### config.mk
export PLATFORM = ihp-sg13g2
export DESIGN_NAME = door_dwell_timer
export DESIGN_NICKNAME = d
export VERILOG_FILES = /design/src/rtl/door_dwell_timer.sv
export SDC_FILE = /design/constraint.sdc
export NUM_CORES = 1
export LEC_CHECK = 0
export BUFFER_PORTS_ARGS = -buffer_cell sg13g2_buf_2
export CAP_MARGIN = 20
export CORE_MARGIN = 18
export CORE_UTILIZATION = 50
export CTS_CLUSTER_SIZE = 8
export DETAILED_ROUTE_END_ITERATION = 10
export PLACE_DENSITY = 0.74
export SLEW_MARGIN = 25
export SYNTH_ARGS = -nofsm -noshare
export SYNTH_HDL_FRONTEND = slang
export SYNTH_SLANG_ARGS = --single-unit
### constraint.sdc
create_clock -name clk -period 2.9 [get_ports clk]
set_clock_uncertainty 0.15 [all_clocks]
set_input_delay 0 -clock clk [delete_from_list [all_inputs] [get_ports clk]]
set_output_delay 0 -clock clk [all_outputs]
set_load 0.005 [all_outputs]
### src/rtl/door_dwell_timer.sv
// Door-dwell timer: times the open-door dwell with a prescaled step counter,
// restarts on door re-open (hold), enters nudge mode once re-opens run out,
// and supports early close and abort from the main elevator FSM.
module door_dwell_timer #(
    parameter int unsigned CNT_W         = 8,
    parameter int unsigned DEFAULT_DWELL = 5,
    parameter int unsigned PRESCALE      = 1,
    parameter int unsigned MAX_REOPEN    = 2
) (
    input  logic             clk,
    input  logic             rst,
    input  logic             start,
    input  logic [CNT_W-1:0] dwell_len,
    input  logic             hold,
    input  logic             close_req,
    input  logic             abort,
    output logic             busy,
    output logic             wait_complete,
    output logic [CNT_W-1:0] count,
    output logic             nudge,
    output logic [1:0]       state
);

    localparam int unsigned PS_W = (PRESCALE > 1) ? $clog2(PRESCALE) : 1;
    localparam int unsigned RO_W = (MAX_REOPEN > 0) ? $clog2(MAX_REOPEN + 1) : 1;

    typedef enum logic [1:0] {
        IDLE  = 2'd0,
        DWELL = 2'd1,
        HOLD  = 2'd2
    } state_t;

    state_t           st;
    logic [PS_W-1:0]  ps;
    logic [RO_W-1:0]  reopen;
    logic [CNT_W-1:0] target;
    logic             tick_c;
    logic             last_c;
    logic             can_reopen_c;

    // Step strobe, final-step detect and remaining re-open budget
    assign tick_c       = (ps == PS_W'(PRESCALE - 1));
    assign last_c       = (count == target - CNT_W'(1));
    assign can_reopen_c = (reopen < RO_W'(MAX_REOPEN));

    assign state = st;

    // Dwell FSM with prescaler, step counter and re-open bookkeeping
    always_ff @(posedge clk or negedge rst) begin
        if (!rst) begin
            st            <= IDLE;
            busy          <= 1'b0;
            wait_complete <= 1'b0;
            count         <= '0;
            nudge         <= 1'b0;
            ps            <= '0;
            reopen        <= '0;
            target        <= '0;
        end else begin
            wait_complete <= 1'b0;
            case (st)
                IDLE: begin
                    if (start) begin
                        st     <= DWELL;
                        busy   <= 1'b1;
                        target <= (dwell_len == '0) ? CNT_W'(DEFAULT_DWELL) : dwell_len;
                        count  <= '0;
                        ps     <= '0;
                        reopen <= '0;
                        nudge  <= 1'b0;
                    end
                end
                DWELL: begin
                    if (abort) begin
                        st     <= IDLE;
                        busy   <= 1'b0;
                        count  <= '0;
                        ps     <= '0;
                        reopen <= '0;
                        nudge  <= 1'b0;
                    end else if (hold && can_reopen_c) begin
                        st     <= HOLD;
                        count  <= '0;
                        ps     <= '0;
                        reopen <= reopen + RO_W'(1);
                    end else begin
                        // Exhausted re-opens: hold no longer restarts, flag nudge
                        if (hold) begin
                            nudge <= 1'b1;
                        end
                        if (close_req || (tick_c && last_c)) begin
                            wait_complete <= 1'b1;
                            st            <= IDLE;
                            busy          <= 1'b0;
                            count         <= '0;
                            ps            <= '0;
                            reopen        <= '0;
                            nudge         <= 1'b0;
                        end else if (tick_c) begin
                            ps    <= '0;
                            count <= count + CNT_W'(1);
                        end else begin
                            ps <= ps + PS_W'(1);
                        end
                    end
                end
                HOLD: begin
                    count <= '0;
                    ps    <= '0;
                    if (abort) begin
                        st     <= IDLE;
                        busy   <= 1'b0;
                        reopen <= '0;
                        nudge  <= 1'b0;
                    end else if (!hold) begin
                        st <= DWELL;
                    end
                end
                default: begin
                    st     <= IDLE;
                    busy   <= 1'b0;
                    count  <= '0;
                    ps     <= '0;
                    reopen <= '0;
                    nudge  <= 1'b0;
                end
            endcase
        end
    end

endmodule

======== Word level (Yosys, flattened, before mapping) ========
Cells that the tools add are included.
Widths: inputs -> output; s select.
word-level totals
  register bits ........................... 24
  latch bits .............................. 0
  memory bits (writable) .................. 0
  bits in read-only memories .............. 0
  output and inout port bits .............. 13
  word-level logic and storage cells ...... 76
  memories kept ........................... 0
operators by class
  add/subtract/negate cells ............... 4
  multiply operators ...................... 0
  div/mod/pow operators ................... 0
  $lt $le $gt $ge ......................... 1
  eq/ne operators ......................... 11
  shift operators ......................... 0
  mux-type cells .......................... 40
  bitwise operators ....................... 1
  reductions and logical operators ........ 11
operators with widths
  kind                 number
  $mux 8               6
  $mux 2               10
  $mux 1               18
  $pmux 8 s2           1
  $pmux 2 s3           2
  $ne 3x3->1 const B   3
  $add 8x1->8 const B  1
  $eq 8x8->1           1
  $logic_not 8->1      1
  $ne 4x4->1 const B   2
  $reduce_and 4->1     2
  $sub 8x1->8 const B  1
  $pmux 1 s3           2
  $reduce_and 3->1     2
  $ne 5x5->1 const B   1
  $ne 2x2->1 const B   2
  $reduce_and 2->1     2
  $add 2x1->2 const B  1
  $eq 2x1->1 const B   1
  $eq 2x2->1 const B   1
  $logic_and 1x1->1    2
  $logic_not 2->1      1
  $lt 2x2->1 const B   1
  $pmux 1 s2           1
  other kinds (3)      3

======== Depth between registers and ports, before layout ========
Gate-level depths: netlist (run 1).
  depth after elaboration ................. 8
  mapped depth ............................ 7
  gate-level depth less buffers ........... 6

======== Least setup slack after synthesis (run 1) ========
Ideal clock, no wire load.
  path type ............................... register to register
  from .................................... register count[7]
  to ...................................... register reopen[0]
  setup time .............................. 0.122 ns
  data arrival time ....................... 1.087 ns
  required time ........................... 2.628 ns
  setup slack ............................. 1.541 ns
  stages on the path, launching flop included .. 8
  buffers on the path ..................... 1
  path through ............................ dfrbpq_1 xnor2_1 mux2_2 a221oi_1 or2_1 buf_4 nand3b_1 mux2_1
between the ends
  longest elaborated chain between the ends .. 5
RTL lines
  element                     RTL line  RTL
  start, declared             19        output logic [CNT_W-1:0] count,
  start signal, assigned      101       count <= count + CNT_W'(1);
  $eq 8x8->1                  43        assign last_c = (count == target - CNT_W'(1));
  $logic_and 1x1->1           91        if (close_req || (tick_c && last_c)) begin
  $logic_or 1x1->1            91
  $ne 4x4->1 (no line)        n/a
  $reduce_and 3->1 (no line)  n/a
  end signal, assigned        85        reopen <= reopen + RO_W'(1);
  end, declared               35        logic [RO_W-1:0] reopen;
Every way passes these cells.
A chain may end at the register's enable or synchronous reset.

======== Worst setup path after layout (run 1) ========
  from .................................... register count[7]
  to ...................................... register busy
between the ends
  longest elaborated chain between the ends .. 5
RTL lines
  element                     RTL line  RTL
  $eq 8x8->1                  43
  $logic_and 1x1->1           91
  $logic_or 1x1->1            91
  $ne 3x3->1 (no line)        n/a
  $reduce_and 4->1 (no line)  n/a
  end signal, assigned        94        busy <= 1'b0;
  end signal, assigned        112       busy <= 1'b0;
  end signal, assigned        121       busy <= 1'b0;
  end, declared               17        output logic busy,
Every way passes these cells.

==> impl_metrics.csv, run 1 <==
group,metric,value,unit
setup_path,rrSetupSlack,0.78,ns
logic_synthesis,synth_compound_area_share,14.8,%
setup_path,worstSetupPathType,"reg -> reg",
sta,drv_fanout,0,
floorplanning,dieArea,11000,µm²
status,status,"finished, final reports clean",
logic_synthesis,synth_top_flop_cell,"dfrbpq_1",
floorplanning,core_area,4670,µm²
finish,diodes,0,
clock_network,htreeDepth,2,
setup_path,critical_path_required,2.84,ns
finish,num-nets-final,210,
sta,final-setup-viol-count,0,
setup_path,endpoint,"busy$_DFFE_PN0P_",
floorplanning,start_util,51.0,%
sta,maxSlewViolCount,0,
logic_synthesis,synthCells,141,
floorplanning,num_io_pins,27,
drt,vias,1252,
placed_design,dp_slack,1.37,ns
clock_network,cts_made_buffers,5,
placed_design,dp_hpwl,3550,µm
drt,vias_per_cell,6.42,
setup_path,cp-startpoint,"count[7]$_DFFE_PN0P_",
sta,timing.final.ws_setup,0.780,ns
logic_synthesis,netlist_area,2380,µm²
floorplanning,num_rows,18,
worst_hold_path,holdCritPathClass,"reg -> reg",
sta,fin_crit,2.12,ns
global_route,grtUsageTotal,6.67,%
drt,dr.pass1.iters,4,
clock_network,cts_buffer_depth,2,
setup_path,crit_arrival,2.06,ns
logic_synthesis,synth_comb_area_leader,"simple AND/OR/NAND/NOR gates",
setup_path,reg2reg_from,"count[7]$_DFFE_PN0P_",
placed_design,portBuffers,26,
clock_network,clk_pin_slew,0.07,ns
sta,period_share,73.1,%
setup_path,r2r-end,"busy$_DFFE_PN0P_",
global_route,grt-ovfl-total,0,
logic_synthesis,synth.area.top_cells,"dfrbpq_1, mux2_1, a21o_1",
power_and_ir_drop,power_per_cell_area,290,nW/µm²
power_and_ir_drop,p_leak,128,nW
floorplanning,die_height,105,µm
drt,drt_iter0_markers,69,
finish,drive_above_1_share,17.4,%
floorplanning,die_w,105,µm
drt,routed_wirelength,4930,µm
sta,tightest_slew,0.502,ns
finish,area_delta_synth_final,25.0,%
clock_network,cts_tree,"done",
global_route,grt_max_degree,9,
global_route,antenna_found_initial,0,
setup_path,critPathCaptureType,"flip-flop",
logic_synthesis,yosysTopAreaCellShare,47.3,%
worst_hold_path,hold_path.startpoint,"reopen[1]$_DFFE_PN0P_",
power_and_ir_drop,peakVddDrop,2.30,mV
flow_run,cap_viol_max_count,0,
logic_synthesis,synthMuxAreaShare,6.94,%
global_route,grt_first_pass_wirelength,7930,µm
setup_path,r2r_cells,8,
logic_synthesis,yosysWarnings,1,
sta,relSlewSlack,80.0,%
logic_synthesis,avgSynthCellArea,16.9,µm²
logic_synthesis,synth_top_cell_by_area,"dfrbpq_1",
drt,ant_nets,0,
global_route,grt_pass1_vias,1269,
drt,drc_errors,0,
sta,fmax,472,MHz
sta,hold_violations,0,
logic_synthesis,synth_fp_nets,155,
setup_path,worstSetupStartpointType,"flip-flop",
floorplanning,n_tap_cell,0,
sta,rsz0062_at_grt,"no",
logic_synthesis,ys_ff_latch,23,
clock_network,cts-root-buf,"buf_2",
logic_synthesis,ys_types,29,
sta,fin_setup_tns,0,ns
logic_synthesis,synth-xor-area-share,4.27,%
drt,wl_per_cell,25.3,µm
clock_network,clk_latency,0.20,ns
clock_network,postCtsSetupRepairBufs,0,
clock_network,numClockSinks,23,
setup_path,path_max_fanout,5,
logic_synthesis,synthSimpleGateAreaFrac,23.2,%
logic_synthesis,ys_seq_area_share,47.3,%
placed_design,gp_congestion,0.481,
[report_power, final]
group	total, mW	internal, mW	switching, mW
logic	0.216	0.130	0.0860
clock network	0.101	0.0356	0.0655
registers	0.546	0.506	0.0403
total	0.864	0.672	0.192
[cell usage in the layout, fill, tap and decap left out, types with 2 or more instances in the layout]
master / n
buf_2: 31
dfrbpq_1: 23
dlygate4sd3_1: 19
nand2_1: 11
a22oi_1: 10
a21o_1: 9
nor2b_1: 8
nor2_1: 8
mux2_1: 8
inv_1: 8
nand2b_1: 7
or2_1: 6
o21ai_1: 6
buf_1: 6
xnor2_1: 5
a21oi_1: 5
and2_1: 4
nand3_1: 4
nor4_1: 3
nand3b_1: 3
xor2_1: 2
and3_1: 2
[critical path, stage by stage, from the launching register on]
cell and delay [ns]:
dfrbpq_1 0.26, xnor2_1 0.16, mux2_2 0.21, a221oi_1 0.16, nand3_1 0.18, nand3b_1 0.08, dlygate4sd3_1 0.38, a22oi_1 0.05
dlygate4sd3_1 0.39
[stage by stage]
step | hold slack (ns) | util, % | area, µm² | total power [mW] | std cells
final | 0.192 | 63.7 | 2980 | 0.864 | 195
after detailed placement | 0.0310 | 56.0 | 2610 | 0.727 | 170
after global placement | 0.0236 | 56.0 | 2610 | 0.719 | 170
after global routing | 0.193 | 63.7 | 2980 | 0.903 | 195
after floorplan | -0.0531 | - | 2380 | 0.672 | 141
after CTS | 0.194 | 63.7 | 2980 | 0.860 | 195
[Yosys cell counts, drive strengths merged, types with 5 or more instances]
master  number
nand2       11
nor2         8
mux2         9
inv          7
xnor2        5
dfrbpq      23
a21o        10
o21ai        6
nand2b       7
a21oi        5
or2          6
a22oi       10
nor2b        8
[metal layers]
| layer | global-route usage, % | vias up | wire, µm | share of wire [%] |
|---|---|---|---|---|
| Metal5 | 0 | - | 0 | 0 |
| Metal4 | 0.673 | 0 | 320 | 6.5 |
| Metal3 | 9.65 | 54 | 2000 | 40 |
| Metal2 | 17.5 | 574 | 2610 | 53 |
| Metal1 | - | 624 | - | - |
[sequential cells by signal, summed over array words and instances, names as in the netlist]
name           cells
state              2
target             8
busy               1
count              8
nudge              1
reopen             2
wait_complete      1
[worst min-delay path by stage]
stage / to / cells past startpoint
after CTS: reopen[1]$_DFFE_PN0P_ / 1
after global placement: target[2]$_DFFE_PN0P_ / 3
after global routing: target[6]$_DFFE_PN0P_ / 3
final: reopen[1]$_DFFE_PN0P_ / 1
after detailed placement: target[2]$_DFFE_PN0P_ / 3
after floorplan: busy$_DFFE_PN0P_ / 0
[repair_timing]
action	CTS	global route
hold buffers	19	0
endpoints found under the hold margin	25	0
resized for setup	0	0
[cell families after synthesis]
family                 Yosys count
AND/OR/NAND/NOR                 60
AO/OA/AOI/OAI                   32
flip-flops                      23
buffers and inverters           10
multiplexers                     9
XOR/XNOR                         7
[layout make-up]
cell class	count	area (µm²)
flip-flops and latches	23	1130
clock inverters	1	5.44
repair buffers	51	590
fillers	225	1690
multi-input cells	108	1170
inverters	7	38.1
clock buffers	5	45.4
Note: power is estimated with default switching activity, not from simulation.
==> run 2: changes to the inputs <==
Clock period 2.9 ns to 2 ns, I/O delays scaled along.
==> run 2 against run 1 <==
Against the previous run: clock power increased by 45%; fmax increased by 21%; count of clock-buffer cells in the layout unchanged; largest cell class unchanged; cell count decreased by 0.51%; utilization decreased by 0.35 points; worst setup slack got worse by 0.53 ns; die area unchanged; final area decreased by 0.55%; register-to-register slack got worse by 0.53 ns; first-iteration DRC count increased by 25%; flip-flop and latch count unchanged; non-clock buffer count decreased by 1.
==> impl_metrics.csv, run 2 (same netlist as run 1, synthesis figures left out) <==
group,metric,value,unit
status,status,"finished, final reports clean",
floorplanning,dieArea,11000,µm²
worst_hold_path,min_to,"busy$_DFFE_PN0P_",
global_route,grt_pass1_vias,1263,
floorplanning,num_rows,18,
clock_network,postCtsSetupRepairBufs,0,
drt,top_layer,"Metal4",
power_and_ir_drop,p_leak,129,nW
clock_network,htreeDepth,2,
clock_network,cts_made_buffers,5,
placed_design,gp_congestion,0.481,
drt,vias,1232,
worst_hold_path,hold_depth,2,
floorplanning,die_w,105,µm
setup_path,crit_arrival,1.68,ns
setup_path,path_max_fanout,5,
sta,hold_violations,0,
sta,relSlewSlack,80.1,%
global_route,grtUsageTotal,6.65,%
setup_path,r2r_cells,7,
setup_path,worstSetupPathType,"reg -> reg",
power_and_ir_drop,power_per_cell_area,419,nW/µm²
sta,period_share,87.4,%
finish,final_common_cell,"buf_2",
worst_hold_path,hold_path.startpoint,"busy$_DFFE_PN0P_",
flow_run,cap_viol_max_count,0,
setup_path,critPathCaptureType,"flip-flop",
drt,ant_nets,0,
floorplanning,core_area,4670,µm²
finish,drive_above_1_share,17.5,%
drt,drt_iter0_markers,86,
clock_network,clk_pin_slew,0.06,ns
global_route,grt_first_pass_wirelength,7910,µm
sta,rsz0062_at_grt,"no",
clock_network,cts_buffer_depth,2,
placed_design,dp_hpwl,3550,µm
finish,ff_latch_area,1130,µm²
setup_path,worstSetupStartpointType,"flip-flop",
finish,multi_input_area,1170,µm²
floorplanning,num_io_pins,27,
clock_network,cts_hold_buffers,18,
floorplanning,n_tap_cell,0,
sta,fin_crit,1.75,ns
drt,wl_metal4,292,µm
finish,num-nets-final,209,
placed_design,portBuffers,26,
drt,wl_per_cell,25.3,µm
clock_network,ctsResizeCount,0,
clock_network,cts_tree,"done",
floorplanning,start_util,51.0,%
floorplanning,die_height,105,µm
sta,maxSlewViolCount,0,
setup_path,rrSetupSlack,0.25,ns
setup_path,reg2reg_from,"count[7]$_DFFE_PN0P_",
finish,area_delta_synth_final,24.3,%
global_route,antenna_found_initial,0,
sta,final-setup-viol-count,0,
sta,fmax,572,MHz
clock_network,numClockSinks,23,
finish,final_cell_mix,"buf_2, dfrbpq_1, dlygate4sd3_1",
sta,holdWs,0.164,ns
drt,routed_wirelength,4910,µm
worst_hold_path,holdCritPathClass,"reg -> reg",
clock_network,clk_latency,0.20,ns
finish,nFillCells,228,
global_route,grt-ovfl-total,0,
sta,tightest_slew,0.499,ns
clock_network,cts-root-buf,"buf_2",
global_route,grt_max_degree,9,
sta,fin_setup_tns,0,ns
setup_path,r2r-end,"busy$_DFFE_PN0P_",
sta,drv_fanout,0,
drt,drc_errors,0,
setup_path,critical_path_required,1.93,ns
drt,metal2Wirelength,2650,µm
finish,diodes,0,
drt,dr.pass1.iters,4,
drt,metal3_length,1970,µm
finish,largestRegisters,"count: 8 flops, target: 8 flops",
drt,vias_per_cell,6.35,
power_and_ir_drop,peakVddDrop,4.58,mV
-- run 2: changes by cell type in the layout (fill, tap and decap cells not counted) --
cell / delta
dlygate4sd3_1: -1
-- run 2: worst max path at each step --
stage          slack [ns]  cells after the start               endpoint                  from
2_1_floorplan        0.64                      7  reopen[0]$_DFFE_PN0P_  count[7]$_DFFE_PN0P_
3_3_place_gp         0.54                      6  reopen[0]$_DFFE_PN0P_  count[7]$_DFFE_PN0P_
3_5_place_dp         0.47                      6  reopen[0]$_DFFE_PN0P_  count[7]$_DFFE_PN0P_
4_1_cts              0.27                      7       busy$_DFFE_PN0P_  count[7]$_DFFE_PN0P_
5_1_grt              0.20                      8       busy$_DFFE_PN0P_  count[0]$_DFFE_PN0P_
6_report             0.25                      7       busy$_DFFE_PN0P_  count[7]$_DFFE_PN0P_
-- run 2: area by class of cell --
| type | instances | area share [%] |
|---|---|---|
| clock buffers | 5 | 1.53 |
| clock inverters | 1 | 0.184 |
| inverters | 7 | 1.29 |
| multi-input cells | 108 | 39.5 |
| flip-flops and latches | 23 | 38.1 |
| repair buffers | 50 | 19.4 |
-- run 2: where the power goes --
part           internal [mW]  switching [mW]  total, mW
clock network         0.0516          0.0943      0.146
logic                  0.179           0.124      0.302
registers              0.734          0.0580      0.791
-- run 2: worst max-delay path: stages, from the launching register on --
cell	delay [ns]
dfrbpq_1	0.25
xnor2_1	0.16
mux2_2	0.21
a221oi_1	0.16
nand3_1	0.18
nand3b_1	0.08
dlygate4sd3_1	0.38
a22oi_1	0.06
-- run 2: metal layers --
layer / vias to the layer above / GRT usage (%)
Metal1: 622 / -
Metal2: 560 / 17.5
Metal3: 50 / 9.55
Metal4: 0 / 0.673
Metal5: - / 0
-- run 2: stage by stage --
stage	total power, mW	instances	utilization (%)	setup WS [ns]	area [µm²]
after floorplan	0.974	141	-	0.641	2380
after global placement	1.04	170	56.0	0.541	2610
after detailed placement	1.05	170	56.0	0.466	2610
after CTS	1.24	194	63.4	0.273	2960
after global routing	1.30	194	63.4	0.205	2960
final	1.24	194	63.4	0.252	2960
==> run 3: changes to the inputs <==
Settings changed: ABC_AREA set to 0, CELL_PAD_IN_SITES_DETAIL_PLACEMENT set to 0, CELL_PAD_IN_SITES_GLOBAL_PLACEMENT set to 1, CORE_MARGIN 18 to 20, CORE_UTILIZATION 50 to 44, PLACE_DENSITY 0.74 to unset, PLACE_DENSITY_LB_ADDON set to 0.1.
==> run 3 against run 2 <==
Against the previous run: non-clock buffer count down 1; hold slack improved by 0.0014 ns; cell count shrank 0.52%; count of clock-buffer cells in the layout did not move; critical path type unchanged.
==> impl_metrics.csv, run 3 (same netlist as run 1, synthesis figures left out) <==
group,metric,value,unit
status,status,"finished, final reports clean",
setup_path,reg2reg_from,"count[0]$_DFFE_PN0P_",
clock_network,clk_latency,0.19,ns
global_route,grt-ovfl-total,0,
power_and_ir_drop,peakVddDrop,2.93,mV
floorplanning,die_height,114,µm
global_route,grt_max_degree,9,
setup_path,r2r-end,"busy$_DFFE_PN0P_",
finish,diodes,0,
finish,nFillCells,262,
global_route,grt_first_pass_wirelength,7130,µm
clock_network,cts_buffer_depth,2,
global_route,grtUsageTotal,5.09,%
sta,fmax,577,MHz
setup_path,worstSetupStartpointType,"flip-flop",
finish,drive_above_1_share,17.6,%
drt,routed_wirelength,4430,µm
clock_network,htreeDepth,2,
drt,vias_per_cell,5.85,
setup_path,rrSetupSlack,0.27,ns
power_and_ir_drop,p_leak,143,nW
worst_hold_path,holdCritPathClass,"reg -> reg",
worst_hold_path,hold_path.startpoint,"nudge$_DFFE_PN0P_",
sta,fin_crit,1.73,ns
setup_path,crit_arrival,1.65,ns
sta,final-setup-viol-count,0,
floorplanning,n_tap_cell,0,
drt,dr.pass1.iters,4,
setup_path,path_max_fanout,7,
finish,final_common_cell,"buf_2",
floorplanning,core_area,4960,µm²
clock_network,postCtsSetupRepairBufs,0,
flow_run,cap_viol_max_count,0,
clock_network,cts_tree,"done",
placed_design,gp_congestion,0.509,
drt,ant_nets,0,
setup_path,worstSetupPathType,"reg -> reg",
clock_network,cts_hold_buffers,17,
finish,stdcell_count,193,
finish,largestRegisters,"count: 8 flops, target: 8 flops",
finish,area_delta_synth_final,24.8,%
setup_path,r2r_cells,8,
global_route,antenna_found_initial,0,
floorplanning,dieArea,12900,µm²
floorplanning,num_rows,18,
finish,final_cell_mix,"buf_2, dfrbpq_1, dlygate4sd3_1",
sta,relSlewSlack,81.1,%
drt,wl_metal4,43,µm
power_and_ir_drop,total_power,1.27,mW
drt,metal2Wirelength,2400,µm
sta,maxSlewViolCount,0,
placed_design,dp_hpwl,3310,µm
finish,num-nets-final,208,
sta,rsz0062_at_grt,"no",
sta,period_share,86.7,%
clock_network,cts-root-buf,"buf_4",
clock_network,numClockSinks,23,
sta,timing.final.ws_setup,0.266,ns
sta,tightest_slew,0.475,ns
sta,hold_violations,0,
setup_path,critPathCaptureType,"flip-flop",
floorplanning,num_io_pins,27,
drt,drc_errors,0,
sta,fin_setup_tns,0,ns
sta,drv_fanout,0,
setup_path,critical_path_required,1.91,ns
global_route,grt_pass1_vias,1171,
clock_network,ctsResizeCount,0,
clock_network,cts_made_buffers,5,
drt,metal3_length,1970,µm
worst_hold_path,min_to,"nudge$_DFFE_PN0P_",
placed_design,portBuffers,26,
placed_design,dp_slack,0.505,ns
worst_hold_path,hold_depth,2,
drt,vias,1130,
floorplanning,die_w,114,µm
drt,drt_iter0_markers,49,
power_and_ir_drop,power_per_cell_area,427,nW/µm²
placed_design,dp.cells,170,
drt,wl_per_cell,22.9,µm
clock_network,clk_pin_slew,0.04,ns
floorplanning,start_util,48.0,%
-- run 3: cell type report --
class / instances / area (µm²) / share of cell area [%]
sequential: 23 / 1130 / 37.9
inverter: 7 / 38.1 / 1.28
clock buffer: 5 / 72.6 / 2.44
timing repair buffer: 49 / 557 / 18.8
clock inverter: 1 / 5.44 / 0.183
multi-input combinational: 108 / 1170 / 39.4
-- run 3: power by group --
group	internal (mW)	switching (mW)
combinational	0.171	0.114
clock	0.0936	0.0956
sequential	0.738	0.0564
total	1.00	0.266
-- run 3: how the worst max path moves through the flow --
stage                                     from               endpoint  slack, ns  depth (start not counted)
final                     count[0]$_DFFE_PN0P_       busy$_DFFE_PN0P_       0.27                          8
after global routing      count[0]$_DFFE_PN0P_       busy$_DFFE_PN0P_       0.12                          8
after CTS                 count[7]$_DFFE_PN0P_       busy$_DFFE_PN0P_       0.31                          7
after detailed placement  count[7]$_DFFE_PN0P_  reopen[1]$_DFFE_PN0P_       0.51                          6
after global placement    count[0]$_DFFE_PN0P_  reopen[1]$_DFFE_PN0P_       0.56                          7
after floorplan           count[7]$_DFFE_PN0P_  reopen[0]$_DFFE_PN0P_       0.64                          7
-- run 3: per-layer routing --
| layer | vias to the layer above | GRT usage (%) | part of all wire [%] |
|---|---|---|---|
| Metal5 | - | 0 | 0.23 |
| Metal4 | 4 | 0 | 0.97 |
| Metal3 | 18 | 8.55 | 44 |
| Metal2 | 490 | 12.3 | 54 |
| Metal1 | 618 | - | - |
-- run 3: stage by stage --
stage          area (µm²)  hold slack (ns)  util [%]
2_1_floorplan        2380          -0.0531         -
3_3_place_gp         2610           0.0202      52.7
3_5_place_dp         2610           0.0230      52.7
4_1_cts              2970            0.167      59.8
5_1_grt              2970            0.190      59.8
6_report             2970            0.165      59.8
-- run 3: worst max-delay path, cell delays in order, from the launching register on --
cell           delay [ns]
dfrbpq_1             0.20
buf_1                0.15
nor2b_1              0.13
nand2b_1             0.07
a221oi_1             0.21
nand3_1              0.17
nand3b_1             0.08
dlygate4sd3_1        0.38
a22oi_1              0.07
